--- src/rtl/timer_pkg.sv ---
// timer_pkg: shared constants and elaboration-time helpers for the LED blink timer.
//   DEFAULT_CLOCK_FREQ : default system clock frequency in Hz
//   half_period()      : clock cycles per led phase (truncating division)
//   cnt_width()        : counter width able to hold 0..n-1, never below 1
package timer_pkg;

    localparam int unsigned DEFAULT_CLOCK_FREQ = 100_000_000;

    // A zero blink_freq is illegal and is reported by the top; return 0 here so
    // elaboration reaches that check instead of dividing by zero.
    function automatic int unsigned half_period(input int unsigned clock_freq,
                                                input int unsigned blink_freq);
        if (blink_freq == 0) begin
            return 0;
        end
        return clock_freq / (2 * blink_freq);
    endfunction

    function automatic int unsigned cnt_width(input int unsigned n);
        if (n <= 1) begin
            return 1;
        end
        return $clog2(n);
    endfunction

endpackage

--- src/rtl/timer_prescaler.sv ---
// timer_prescaler: free-running mod-N counter.
//   clk  : clock, rising-edge active
//   rst  : synchronous active-high reset, clears the count
//   wrap : high while the count sits at N-1 (combinational from the count register)
module timer_prescaler
    import timer_pkg::*;
#(
    parameter int unsigned N = 2
) (
    input  logic clk,
    input  logic rst,
    output logic wrap
);

    localparam int unsigned CNT_W = cnt_width(N);
    localparam logic [CNT_W-1:0] LAST_CNT = CNT_W'(N - 1);

    logic [CNT_W-1:0] cnt_q;
    logic [CNT_W-1:0] cnt_d;

    // Full-width compare so the count can never run past N-1.
    assign wrap = (cnt_q == LAST_CNT);

    always_comb begin
        cnt_d = cnt_q + CNT_W'(1);
        if (wrap) begin
            cnt_d = '0;
        end
    end

    always_ff @(posedge clk) begin
        if (rst) begin
            cnt_q <= '0;
        end else begin
            cnt_q <= cnt_d;
        end
    end

endmodule

--- src/rtl/timer.sv ---
// timer: free-running LED blink timer, divides clk down to a BLINK_FREQ Hz square wave.
//   clk  : sole clock, rising-edge active
//   rst  : synchronous active-high reset
//   led  : registered 50% duty square wave, period 2*HALF_PERIOD clk cycles
//   tick : (only with TIMER_TICK_EN defined) registered one-cycle pulse aligned
//          with every new led value
// Optional feature macro: TIMER_TICK_EN.
module timer
    import timer_pkg::*;
#(
    parameter int unsigned CLOCK_FREQ = DEFAULT_CLOCK_FREQ,
    parameter int unsigned BLINK_FREQ = 1
) (
    input  logic clk,
    input  logic rst,
`ifdef TIMER_TICK_EN
    output logic tick,
`endif
    output logic led
);

    localparam int unsigned HALF_PERIOD = half_period(CLOCK_FREQ, BLINK_FREQ);

    if (BLINK_FREQ == 0 || CLOCK_FREQ == 0 || CLOCK_FREQ < 2 * BLINK_FREQ) begin : gen_param_err
        $error("timer: need CLOCK_FREQ > 0, BLINK_FREQ > 0 and CLOCK_FREQ >= 2*BLINK_FREQ");
    end

    logic wrap;
    logic led_q;

    timer_prescaler #(
        .N (HALF_PERIOD)
    ) u_prescaler (
        .clk  (clk),
        .rst  (rst),
        .wrap (wrap)
    );

    always_ff @(posedge clk) begin
        if (rst) begin
            led_q <= 1'b0;
        end else if (wrap) begin
            led_q <= ~led_q;
        end
    end

    assign led = led_q;

`ifdef TIMER_TICK_EN
    logic tick_q;

    // Registered alongside led so the pulse lines up with the new led value.
    always_ff @(posedge clk) begin
        if (rst) begin
            tick_q <= 1'b0;
        end else begin
            tick_q <= wrap;
        end
    end

    assign tick = tick_q;
`endif

endmodule

--- config.mk ---
export PLATFORM = ihp-sg13g2
export DESIGN_NAME = timer
export DESIGN_NICKNAME = d
export VERILOG_FILES = /design/src/rtl/timer_pkg.sv /design/src/rtl/timer_prescaler.sv /design/src/rtl/timer.sv
export SDC_FILE = /design/constraint.sdc
export NUM_CORES = 1
export LEC_CHECK = 0
export BUFFER_PORTS_ARGS = -buffer_cell sg13g2_buf_2
export CORE_AREA = 18 18 97 100
export CTS_CLUSTER_SIZE = 5
export DETAILED_ROUTE_END_ITERATION = 8
export DIE_AREA = 0 0 115 118
export SLEW_MARGIN = 20
export SYNTH_ARGS = -nofsm -noshare
export SYNTH_HDL_FRONTEND = slang
export SYNTH_SLANG_ARGS = --single-unit
--- constraint.sdc ---
create_clock -name clk -period 1.1 [get_ports clk]
set_input_delay 0.22 -clock clk [delete_from_list [all_inputs] [get_ports clk]]
set_output_delay 0.22 -clock clk [all_outputs]
set_load 0.03 [all_outputs]
==> out/results.txt, run 1 <==
Metal3 layer wire length in the routed design -> 1820 µm
clock tree from TritonCTS -> done
unrepaired setup endpoints after global routing -> true
clock tree root driver cell -> buf_4
launching element type of the critical path -> register
violations in the final reports -> setup timing
data required time of the worst path -> 1160 ps
initial cell density of the core -> 0.437
Fillers -> 340
start-to-end type of the worst setup path -> reg2reg
series of cell instances along the critical path -> and4_1 -> nand4_1 -> buf_2 -> or3_1 -> a221oi_1
number of tap cells added at floorplan -> 0
Worst Tran Pin Value -> 184 ps
final slew viol count -> 0
stage delay of the slowest cell on the critical path -> 210 ps
total inserted antenna cells -> 0
synthesized instance count -> 157
Register-to-Register Path Depth -> 5
half-perimeter wire length after placement -> 3520 µm
synthesis-stage register bit count -> 27
largest fanout on the critical path -> 6
full die area -> 13600 µm²
total DRC errors in the routed layout -> 0
compound-cell area share of the yosys netlist -> 0.119
combinational fraction of design power -> 0.025
Via-to-Cell Ratio -> 5.86
CORE AREA -> 6250 µm²
period utilisation layout -> 1.05
Worst Path Buf+Inv -> 1
clock share of power -> 0.228
number of H-tree levels -> 2
net switching power figure -> 250 µW
Ys Warns -> 1
starting DRC count in detailed routing -> 62
data arrival time of the worst path -> 1210 ps
distinct cell type count of the synthesized netlist -> 27
max-fanout violation count -> 0
final clock skew -> 6.09 ps
cell count of the worst hold path -> 2
antenna violations before repair -> 0
clk buf depth -> 2
Routed Metal4 length -> 202 µm
First-pass DRT Iterations -> 4
Hold Path Origin -> rst
first-pass GRT wire length -> 7910 µm
post-synthesis sequential area ratio -> 0.485
routed length on Metal2 -> 2830 µm
final design instance area without fill -> 3570 µm²
vias in the first global route -> 1392
post-place instance area -> 3240 µm²
maximum resistive drop on vdd -> 0.00452 V
family with the most delay on the worst path -> simple AND/OR/NAND/NOR gates
top cell type by total area after synthesis -> dfrbpq_1
slowest stage cell on the critical path -> dfrbpq_2
sequential fraction of design power -> 0.747
WL per Instance -> 19.5 µm
vertical die dimension -> 118 µm
Rows -> 21
DR vias -> 1458
largest net degree at the start of global routing -> 9
clock latency of the later-clocked register in the worst-skew pair -> 200 ps
Fmax -> 867 MHz
overall die width -> 115 µm
Clock transition at path regs -> 50 ps
proportion of synthesized area in mux cells -> 0.00665
final hold vios -> 0
Switching Share -> 0.140
Min-Delay Path Class -> in2reg
final-report setup violation count -> 12
Pint -> 1.54 mW
Power Dens Cells -> 501 nW/µm²
simple logic cell fraction of the synthesized area -> 0.291
CP Launch Point -> u_prescaler.cnt_q[10]
Slew Limit Headroom -> 0.926
least setup slack across all paths after layout -> -53.8 ps
post-layout utilization of the core -> 0.571
number of hold buffers added after CTS -> 0
share of the synthesized netlist area taken by xor and xnor gates -> 0.0585
overall overflow remaining after global route -> 0
number of input and output port buffers inserted -> 2
layout overhead on the synthesized area -> 30.9%
Final min period -> 1150 ps
Post-Synthesis Mean Instance Area -> 17.4 µm²
R2R Path Start -> u_prescaler.cnt_q[10]
DP Cell Count -> 225
dominant combinational cell family by area after synthesis -> simple AND/OR/NAND/NOR gates
Stages on worst setup path -> 5
total clock sinks -> 27
gr usage total -> 0.0504
share of the synthesized area in the top cell type -> 0.485
number of maximum-capacitance violations -> 0
final wirelength -> 4860 µm
Static Leakage -> 182 nW
share of cells above drive strength 1 -> 0.209
area of the mapped netlist -> 2730 µm²
endpoint type of the worst setup path -> register
Non-Filler Instances -> 249
Ports -> 3
Pwr Total -> 1.79 mW
total CTS buffers -> 5
leading post-synthesis cells by cell area -> dfrbpq_1, a221oi_1, nand3_1
run status -> finished, violations left
weighted congestion at the end of routability-driven global placement -> 0.436
nets@finish -> 250
Antenna Violating Nets Remaining -> 0
[placed cells by master, fill, tap and decap left out, types with 2 or more instances in the layout]
cell and instances:
nor3_1 2, nand3_1 17, or4_1 3, nor2b_2 2
buf_2 16, xnor2_1 4, and4_1 3, xor2_1 7
tiehi 27, nor2_1 8, inv_1 2, nand2_2 2
dfrbpq_1 16, or3_1 11, buf_4 7, nand4_1 7
a221oi_1 13, o21ai_1 14, nor4_2 3, dfrbpq_2 11
nor3_2 7, buf_1 50, nand2_1 8
[kinds of logic after synthesis]
kind of cell,Yosys count
AND/OR/NAND/NOR,79
AO/OA/AOI/OAI,28
flip-flops,27
XOR/XNOR,11
buffers and inverters,10
multiplexers,1
other,1
[synth_stat cells, drive strengths merged]
cell	n
a21oi	1
a221oi	13
and2	1
and3	1
and4	4
buf	9
dfrbpq	27
inv	1
mux2	1
nand2	10
nand3	17
nand4	7
nor2	9
nor2b	3
nor3	9
nor4	3
o21ai	14
or2	1
or3	11
or4	3
tiehi	1
xnor2	4
xor2	7
[routing by layer]
metal,track usage,up-vias,share of wire
Metal1,-,774,-
Metal3,0.0684,46,0.38
Metal5,0,-,0
Metal2,0.139,638,0.58
Metal4,0.000681,0,0.042
[registers in the layout, summed over array words and instances (netlist names)]
register           flops
u_prescaler.cnt_q     26
led                    1
[final cells by class]
cell class / count / area, µm² / area share
multi-input cells: 119 / 1390 / 0.389
flip-flops and latches: 27 / 1340 / 0.376
repair buffers: 67 / 546 / 0.153
tie cells: 27 / 196 / 0.0549
clock buffers: 7 / 87.1 / 0.0244
clock inverters: 1 / 5.44 / 0.00152
inverters: 1 / 5.44 / 0.00152
[final timing paths]
path                                               to  slack, ps
worst max-delay path            u_prescaler.cnt_q[13]        -50
worst min-delay path            u_prescaler.cnt_q[21]        210
worst max register to register  u_prescaler.cnt_q[13]        -50
worst min register to register  u_prescaler.cnt_q[25]        340
[through the flow]
stage	setup WS (ps)	hold slack, ps	setup TNS [ps]
2_1_floorplan	-22.7	272	-45.5
3_3_place_gp	-44.2	311	-260
3_5_place_dp	-87.1	321	-587
4_1_cts	-46.8	209	-162
5_1_grt	-115	215	-1320
6_report	-53.8	211	-267
[timing repair]
action / CTS / global route
setup endpoints to repair: 20 / 20
resized for setup: 12 / 20
setup buffers: 9 / 7
pin swaps: 15 / 25
[power groups by stage]
stage / logic, mW / clock network [mW] / registers (mW)
5_1_grt: 0.0503 / 0.453 / 1.34
4_1_cts: 0.0383 / 0.426 / 1.34
6_report: 0.0442 / 0.408 / 1.34
2_1_floorplan: 0.0239 / 0 / 1.36
3_5_place_dp: 0.0380 / 0 / 1.36
3_3_place_gp: 0.0374 / 0 / 1.36
Power figures use the tool's default switching activity.
==> inputs of run 2 (changes only) <==
==> constraint.sdc (replaced) <==
create_clock -name clk -period 1.3 [get_ports clk]
set_input_delay 0.26 -clock clk [delete_from_list [all_inputs] [get_ports clk]]
set_output_delay 0.26 -clock clk [all_outputs]
set_load 0.03 [all_outputs]
==> run 2 against run 1 <==
Compared with the run above:
- largest power group unchanged
- first-iteration DRC count fell by 4.8%
- combinational power fell by 33%
- global-route usage fell by 0.076 points
- final cell count fell by 17%
- critical path depth did not move
- non-clock buffer count fell by 40
- the flow now finishes without violations
- setup slack improved by 120 ps
==> out/results.txt, run 2 (synthesis results as in run 1) <==
post-place instance area -> 3020 µm² (-6.7%)
max-fanout violation count -> 0 (unchanged)
initial cell density of the core -> 0.437 (unchanged)
CP Launch Point -> u_prescaler.cnt_q[10]
data required time of the worst path -> 1360 ps (+200 ps)
Rows -> 21 (unchanged)
endpoint type of the worst setup path -> register
clk buf depth -> 2 (unchanged)
DP Cell Count -> 200 (-11%)
DR vias -> 1287 (-12%)
R2R Path Start -> u_prescaler.cnt_q[10]
most frequent cells in the layout -> dfrbpq_1, tiehi, buf_1
maximum resistive drop on vdd -> 0.00348 V (-23%)
first-pass GRT wire length -> 7440 µm (-5.8%)
Hold Path Origin -> rst
nets@finish -> 210 (-16%)
number of maximum-capacitance violations -> 0 (unchanged)
Ports -> 3 (unchanged)
layout overhead on the synthesized area -> 15.0%
unrepaired setup endpoints after global routing -> false
launching element type of the critical path -> register
data arrival time of the worst path -> 1290 ps (+80 ps)
max reg flops -> 26 (unchanged)
largest net degree at the start of global routing -> 9 (unchanged)
Placement Setup Slack -> 77.1 ps (+164 ps)
half-perimeter wire length after placement -> 3250 µm (-7.7%)
slowest stage cell on the critical path -> dfrbpq_1
weighted congestion at the end of routability-driven global placement -> 0.436 (unchanged)
Sum Neg Setup Slack -> 0 ps (+267 ps)
share of cells above drive strength 1 -> 0.0725 (-0.136)
number of H-tree levels -> 2 (unchanged)
largest fanout on the critical path -> 8 (+2)
First-pass DRT Iterations -> 4 (unchanged)
period utilisation layout -> 0.952 (-0.0973)
WL per Instance -> 21.7 µm (+11%)
gr usage total -> 0.0496 (-0.000763)
Final min period -> 1240 ps (+83.3 ps)
number of input and output port buffers inserted -> 2 (unchanged)
routed length on Metal2 -> 2570 µm (-9.4%)
final slew viol count -> 0 (unchanged)
overall die width -> 115 µm (unchanged)
most used routing layer -> Metal2
Power Dens Cells -> 472 nW/µm² (-5.8%)
Metal3 layer wire length in the routed design -> 1850 µm (+1.4%)
clock tree root driver cell -> buf_4
Static Leakage -> 205 nW (+12%)
Worst Path Buf+Inv -> 1 (unchanged)
Via-to-Cell Ratio -> 6.22 (+6.2%)
final hold vios -> 0 (unchanged)
Non-Filler Instances -> 207 (-17%)
overall overflow remaining after global route -> 0 (unchanged)
Pwr Total -> 1.48 mW (-17%)
Clock transition at path regs -> 50 ps (about the same)
final design instance area without fill -> 3140 µm² (-12%)
Metal2 usage -> 0.130 (-0.00953)
start-to-end type of the worst setup path -> reg2reg
total clock sinks -> 27 (unchanged)
total CTS buffers -> 5 (unchanged)
stage delay of the slowest cell on the critical path -> 250 ps (+40 ps)
Worst Tran Pin Value -> 191 ps (+6.85 ps)
final wirelength -> 4500 µm (-7.4%)
least setup slack across all paths after layout -> 62.9 ps (+117 ps)
largest register by flop count -> u_prescaler.cnt_q
Fmax -> 808 MHz (-6.7%)
series of cell instances along the critical path -> and4_1 -> nand4_1 -> buf_1 -> or3_1 -> a221oi_1
total DRC errors in the routed layout -> 0 (unchanged)
Global Route Metal3 Usage -> 0.0739 (+0.00550)
Slew Limit Headroom -> 0.924 (-0.00273)
Antenna Violating Nets Remaining -> 0 (unchanged)
family with the most delay on the worst path -> simple AND/OR/NAND/NOR gates
antenna violations before repair -> 0 (unchanged)
CORE AREA -> 6250 µm² (unchanged)
Routed Metal4 length -> 80 µm (-60%)
total inserted antenna cells -> 0 (unchanged)
vias in the first global route -> 1318 (-5.3%)
full die area -> 13600 µm² (unchanged)
global routing Metal4 resource utilization -> 0 (-0.000681)
run status -> complete, no violations
final-report setup violation count -> 0 (-12)
Min-Delay Path Class -> in2reg
final clock skew -> 7.14 ps (+1.05 ps)
clock tree from TritonCTS -> done
vertical die dimension -> 118 µm (unchanged)
starting DRC count in detailed routing -> 59 (-4.8%)
number of tap cells added at floorplan -> 0 (unchanged)
clock latency of the later-clocked register in the worst-skew pair -> 200 ps (about the same)
## run 2: repair_timing
action,in CTS,in global routing
gates resized for setup,0,5
setup buffers,0,1
setup endpoints to repair,0,20
hold buffers,0,0
## run 2: path summary, 6_finish.rpt
check,end,slack (ps),cells after the start
worst max-delay path,u_prescaler.cnt_q[19],60,5
worst max register to register,u_prescaler.cnt_q[19],60,5
worst min register to register,u_prescaler.cnt_q[25],330,2
worst min-delay path,u_prescaler.cnt_q[11],250,2
## run 2: power breakdown
| group | internal (mW) | total, mW | switching, mW |
|---|---|---|---|
| clock network | 0.145 | 0.320 | 0.175 |
| logic | 0.00771 | 0.0296 | 0.0218 |
| registers | 1.13 | 1.13 | 0.00428 |
## run 2: layout make-up
| cell class | instances | area [µm²] |
|---|---|---|
| multi-input cells | 119 | 1310 |
| fillers | 360 | 3110 |
| flip-flops and latches | 27 | 1320 |
| clock buffers | 5 | 72.6 |
| repair buffers | 27 | 230 |
| inverters | 1 | 5.44 |
| clock inverters | 1 | 5.44 |
| tie cells | 27 | 196 |
## run 2: layer usage
metal	vias to the layer above	share of wire
Metal1	693	-
Metal2	584	0.57
Metal3	10	0.41
Metal4	0	0.018
Metal5	-	0
## run 2: stage by stage
stage,utilization,hold WS [ps]
6_report,0.502,251
5_1_grt,0.502,255
4_1_cts,0.496,237
3_5_place_dp,0.483,320
3_3_place_gp,0.483,311
2_1_floorplan,-,295
## run 2: worst register-to-register path: stages, from the launching register on
cell and delay [ps]:
dfrbpq_1 250, and4_1 200, nand4_1 150, buf_1 180, or3_1 180, a221oi_1 140
==> inputs of run 3 (changes only) <==
--- a/config.mk
+++ b/config.mk
@@ -6,11 +6,12 @@
 export NUM_CORES = 1
 export LEC_CHECK = 0
 export BUFFER_PORTS_ARGS = -buffer_cell sg13g2_buf_2
-export CORE_AREA = 18 18 97 100
+export CORE_AREA = 18 18 99 102
 export CTS_CLUSTER_SIZE = 5
 export DETAILED_ROUTE_END_ITERATION = 8
-export DIE_AREA = 0 0 115 118
+export DIE_AREA = 0 0 117 120
 export SLEW_MARGIN = 20
 export SYNTH_ARGS = -nofsm -noshare
 export SYNTH_HDL_FRONTEND = slang
+export SYNTH_HIERARCHICAL = 1
 export SYNTH_SLANG_ARGS = --single-unit
==> run 3 against run 2 <==
Compared with the run above:
- clock power about the same
- sequential cell count unchanged
- clock-buffer cell count unchanged
- critical endpoint is now u_prescaler/cnt_q[14]
- sequential share of layout area decreased by 0.43 points
- non-clock buffer count decreased by 5
- via count increased by 5.9%
- highest routed layer unchanged
- largest cell class is now multi-input combinational cells
- register-to-register slack improved by 30 ps
- total power decreased by 0.17%
==> out/results.txt, run 3 <==
run status -> complete, no violations
largest register by flop count -> u_prescaler/cnt_q
buffer count from post-CTS setup fixing -> 0 (unchanged)
Worst Tran Pin Value -> 225 ps (+33.7 ps)
launching element type of the critical path -> register
share of the synthesized area in the top cell type -> 0.463 (-0.0216)
data arrival time of the worst path -> 1280 ps (about the same)
final-report setup violation count -> 0 (unchanged)
total inserted antenna cells -> 0 (unchanged)
Fillers -> 394 (+9.4%)
data required time of the worst path -> 1370 ps (about the same)
Pint -> 1.28 mW (about the same)
overall overflow remaining after global route -> 0 (unchanged)
maximum resistive drop on vdd -> 0.00515 V (+48%)
largest fanout on the critical path -> 7 (-1)
Hold Path Origin -> rst
reg-to-reg slack, setup -> 90 ps (+30 ps)
WL per Instance -> 22.4 µm (+3.1%)
clock tree root driver cell -> buf_4
Non-Filler Instances -> 211 (+1.9%)
nets@finish -> 214 (+1.9%)
multi-input logic area -> 1380 µm² (+5.7%)
synthesis-stage register bit count -> 27 (unchanged)
post-layout utilization of the core -> 0.495 (-0.00686)
initial cell density of the core -> 0.446 (+0.00944)
vertical die dimension -> 120 µm (+1.7%)
combinational fraction of design power -> 0.018 (-0.002)
top cell type by total area after synthesis -> dfrbpq_1
antenna violations before repair -> 0 (unchanged)
clock tree from TritonCTS -> done
post-synthesis sequential area ratio -> 0.463 (-0.0216)
gr usage total -> 0.0502 (+0.000610)
first-pass GRT wire length -> 7920 µm (+6.4%)
clock share of power -> 0.216 (about the same)
distinct cell type count of the synthesized netlist -> 31 (+15%)
slowest stage cell on the critical path -> dfrbpq_1
Post-Synthesis Mean Instance Area -> 16.9 µm² (-2.8%)
sequential fraction of design power -> 0.766 (+0.002)
number of hold buffers added after CTS -> 0 (unchanged)
number of tap cells added at floorplan -> 0 (unchanged)
net switching power figure -> 200 µW (-0.90%)
Power Dens Cells -> 466 nW/µm² (-1.2%)
total clock sinks -> 27 (unchanged)
Ys Warns -> 4 (+3)
period utilisation layout -> 0.928 (-0.0238)
reg-to-reg critical path endpoint -> u_prescaler/cnt_q[14]
half-perimeter wire length after placement -> 3620 µm (+11%)
Register-to-Register Path Depth -> 6 (+1)
most common flop cell mapped by yosys -> dfrbpq_1
area of the mapped netlist -> 2860 µm² (+4.7%)
endpoint type of the worst setup path -> register
final hold vios -> 0 (unchanged)
leading cell type by number of instances after synthesis -> dfrbpq_1
number of input and output port buffers inserted -> 2 (unchanged)
largest net degree at the start of global routing -> 9 (unchanged)
start-to-end type of the worst setup path -> reg2reg
synthesized instance count -> 169 (+7.6%)
Sum Neg Setup Slack -> 0 ps (unchanged)
register area -> 1320 µm² (unchanged)
final slew viol count -> 0 (unchanged)
total DRC errors in the routed layout -> 0 (unchanged)
Antenna Violating Nets Remaining -> 0 (unchanged)
Pwr Total -> 1.48 mW (-0.17%)
stage delay of the slowest cell on the critical path -> 230 ps (-20 ps)
CORE AREA -> 6400 µm² (+2.4%)
DR vias -> 1363 (+5.9%)
leading post-synthesis cells by cell area -> dfrbpq_1, a221oi_1, o21ai_1
weighted congestion at the end of routability-driven global placement -> 0.457 (+5.0%)
overall die width -> 117 µm (+1.7%)
clock latency of the later-clocked register in the worst-skew pair -> 200 ps (about the same)
commonest cells in the synthesized netlist -> dfrbpq_1, o21ai_1, a221oi_1
Switching Share -> 0.135 (-0.000992)
share of cells above drive strength 1 -> 0.0758 (+0.00337)
series of cell instances along the critical path -> and4_1 -> nand4_1 -> buf_2 -> buf_1 -> or3_1 -> a221oi_1
Via-to-Cell Ratio -> 6.46 (+3.9%)
Fmax -> 829 MHz (+2.6%)
R2R Path Start -> u_prescaler/cnt_q[1]
starting DRC count in detailed routing -> 133 (+130%)
Ports -> 3 (unchanged)
most frequent cells in the layout -> dfrbpq_1, tiehi, buf_1
Min-Delay Path Class -> in2reg
number of maximum-capacitance violations -> 0 (unchanged)
Clock transition at path regs -> 60 ps (about the same)
clk buf depth -> 2 (unchanged)
Placement Setup Slack -> 83.8 ps (+6.75 ps)
max reg flops -> 26 (unchanged)
vias in the first global route -> 1360 (+3.2%)
DP Cell Count -> 205 (+2.5%)
Rows -> 21 (unchanged)
Final min period -> 1210 ps (-30.9 ps)
max-fanout violation count -> 0 (unchanged)
Worst Hold End -> u_prescaler/cnt_q[16]
final wirelength -> 4730 µm (+5.0%)
Static Leakage -> 206 nW (+0.75%)
CP Launch Point -> u_prescaler/cnt_q[1]
final clock skew -> 13.2 ps (+6.11 ps)
layout overhead on the synthesized area -> 11.1%
number of H-tree levels -> 2 (unchanged)
least setup slack across all paths after layout -> 93.8 ps (+30.9 ps)
First-pass DRT Iterations -> 4 (unchanged)
cell count of the worst hold path -> 2 (unchanged)
Slew Limit Headroom -> 0.910 (-0.0134)
total CTS buffers -> 5 (unchanged)
full die area -> 14000 µm² (+3.5%)
unrepaired setup endpoints after global routing -> false
[run 3: cell count changes in the layout (fill, tap and decap cells not counted), sizes merged, moves of 3 or more]
| cell | previous run | this run |
|---|---|---|
| nand3b | 0 | 4 |
| nand3 | 17 | 10 |
| and3 | 1 | 5 |
| or3 | 11 | 6 |
| xnor2 | 4 | 8 |
| inv | 2 | 6 |
| buf | 32 | 27 |
| xor2 | 7 | 3 |
| nand4 | 7 | 10 |
[run 3: power by group through the flow]
stage          Sequential [mW]  Combinational (mW)  Clock (mW)
6_report                  1.13              0.0265       0.319
5_1_grt                   1.13              0.0308       0.365
4_1_cts                   1.13              0.0252       0.332
3_5_place_dp              1.15              0.0250           0
3_3_place_gp              1.15              0.0249           0
2_1_floorplan             1.15              0.0196           0
[run 3: repair_timing]
item | 4_1_cts | 5_1_grt
resized for setup | 0 | 3
endpoints found under the hold margin | 0 | 0
setup endpoints to repair | 0 | 8
[run 3: how the worst max path moves through the flow]
stage / end / depth (start not counted)
2_1_floorplan: u_prescaler/cnt_q[18] / 6
3_5_place_dp: u_prescaler/cnt_q[24] / 5
5_1_grt: u_prescaler/cnt_q[24] / 5
6_report: u_prescaler/cnt_q[14] / 6
3_3_place_gp: u_prescaler/cnt_q[24] / 5
4_1_cts: u_prescaler/cnt_q[24] / 5
[run 3: cells by family (layout without fill, tap and decap cells)]
kind of cell	Yosys count	in the layout	synth area share
AOI/OAI and AO/OA	30	30	0.121
xor gates and xnor gates	11	11	0.0559
buffers and inverters	16	33	0.0502
DFF	27	27	0.463
other	2	27	0.00508
and+or+nand+nor	83	83	0.304
[run 3: area by class of cell]
cell class | instances | area share
clock buffers | 5 | 0.0229
clock inverters | 1 | 0.00172
inverters | 5 | 0.00858
multi-input cells | 124 | 0.435
flip-flops and latches | 27 | 0.417
tie cells | 27 | 0.0618
repair buffers | 22 | 0.0526
[run 3: metrics by stage]
stage               hold WS [ps]  cell area [µm²]
detailed placement           323             3090
floorplan                    296             3040
CTS                          244             3160
global placement             311             3090
finish                       244             3170
global route                 242             3170
[run 3: layer usage]
layer | global-route usage | up-vias | routed length, µm
Metal5 | 0 | - | 0
Metal4 | 0 | 0 | 205
Metal3 | 0.0706 | 50 | 1950
Metal2 | 0.141 | 605 | 2570
Metal1 | - | 708 | -
[run 3: worst max-delay path: cells and delay by family (launching register included)]
kind | cells | cell delay (ps)
AO/OA/AOI/OAI | 1 | 130
buffers and inverters | 2 | 260
flip-flops | 1 | 230
AND/OR/NAND/NOR | 3 | 470
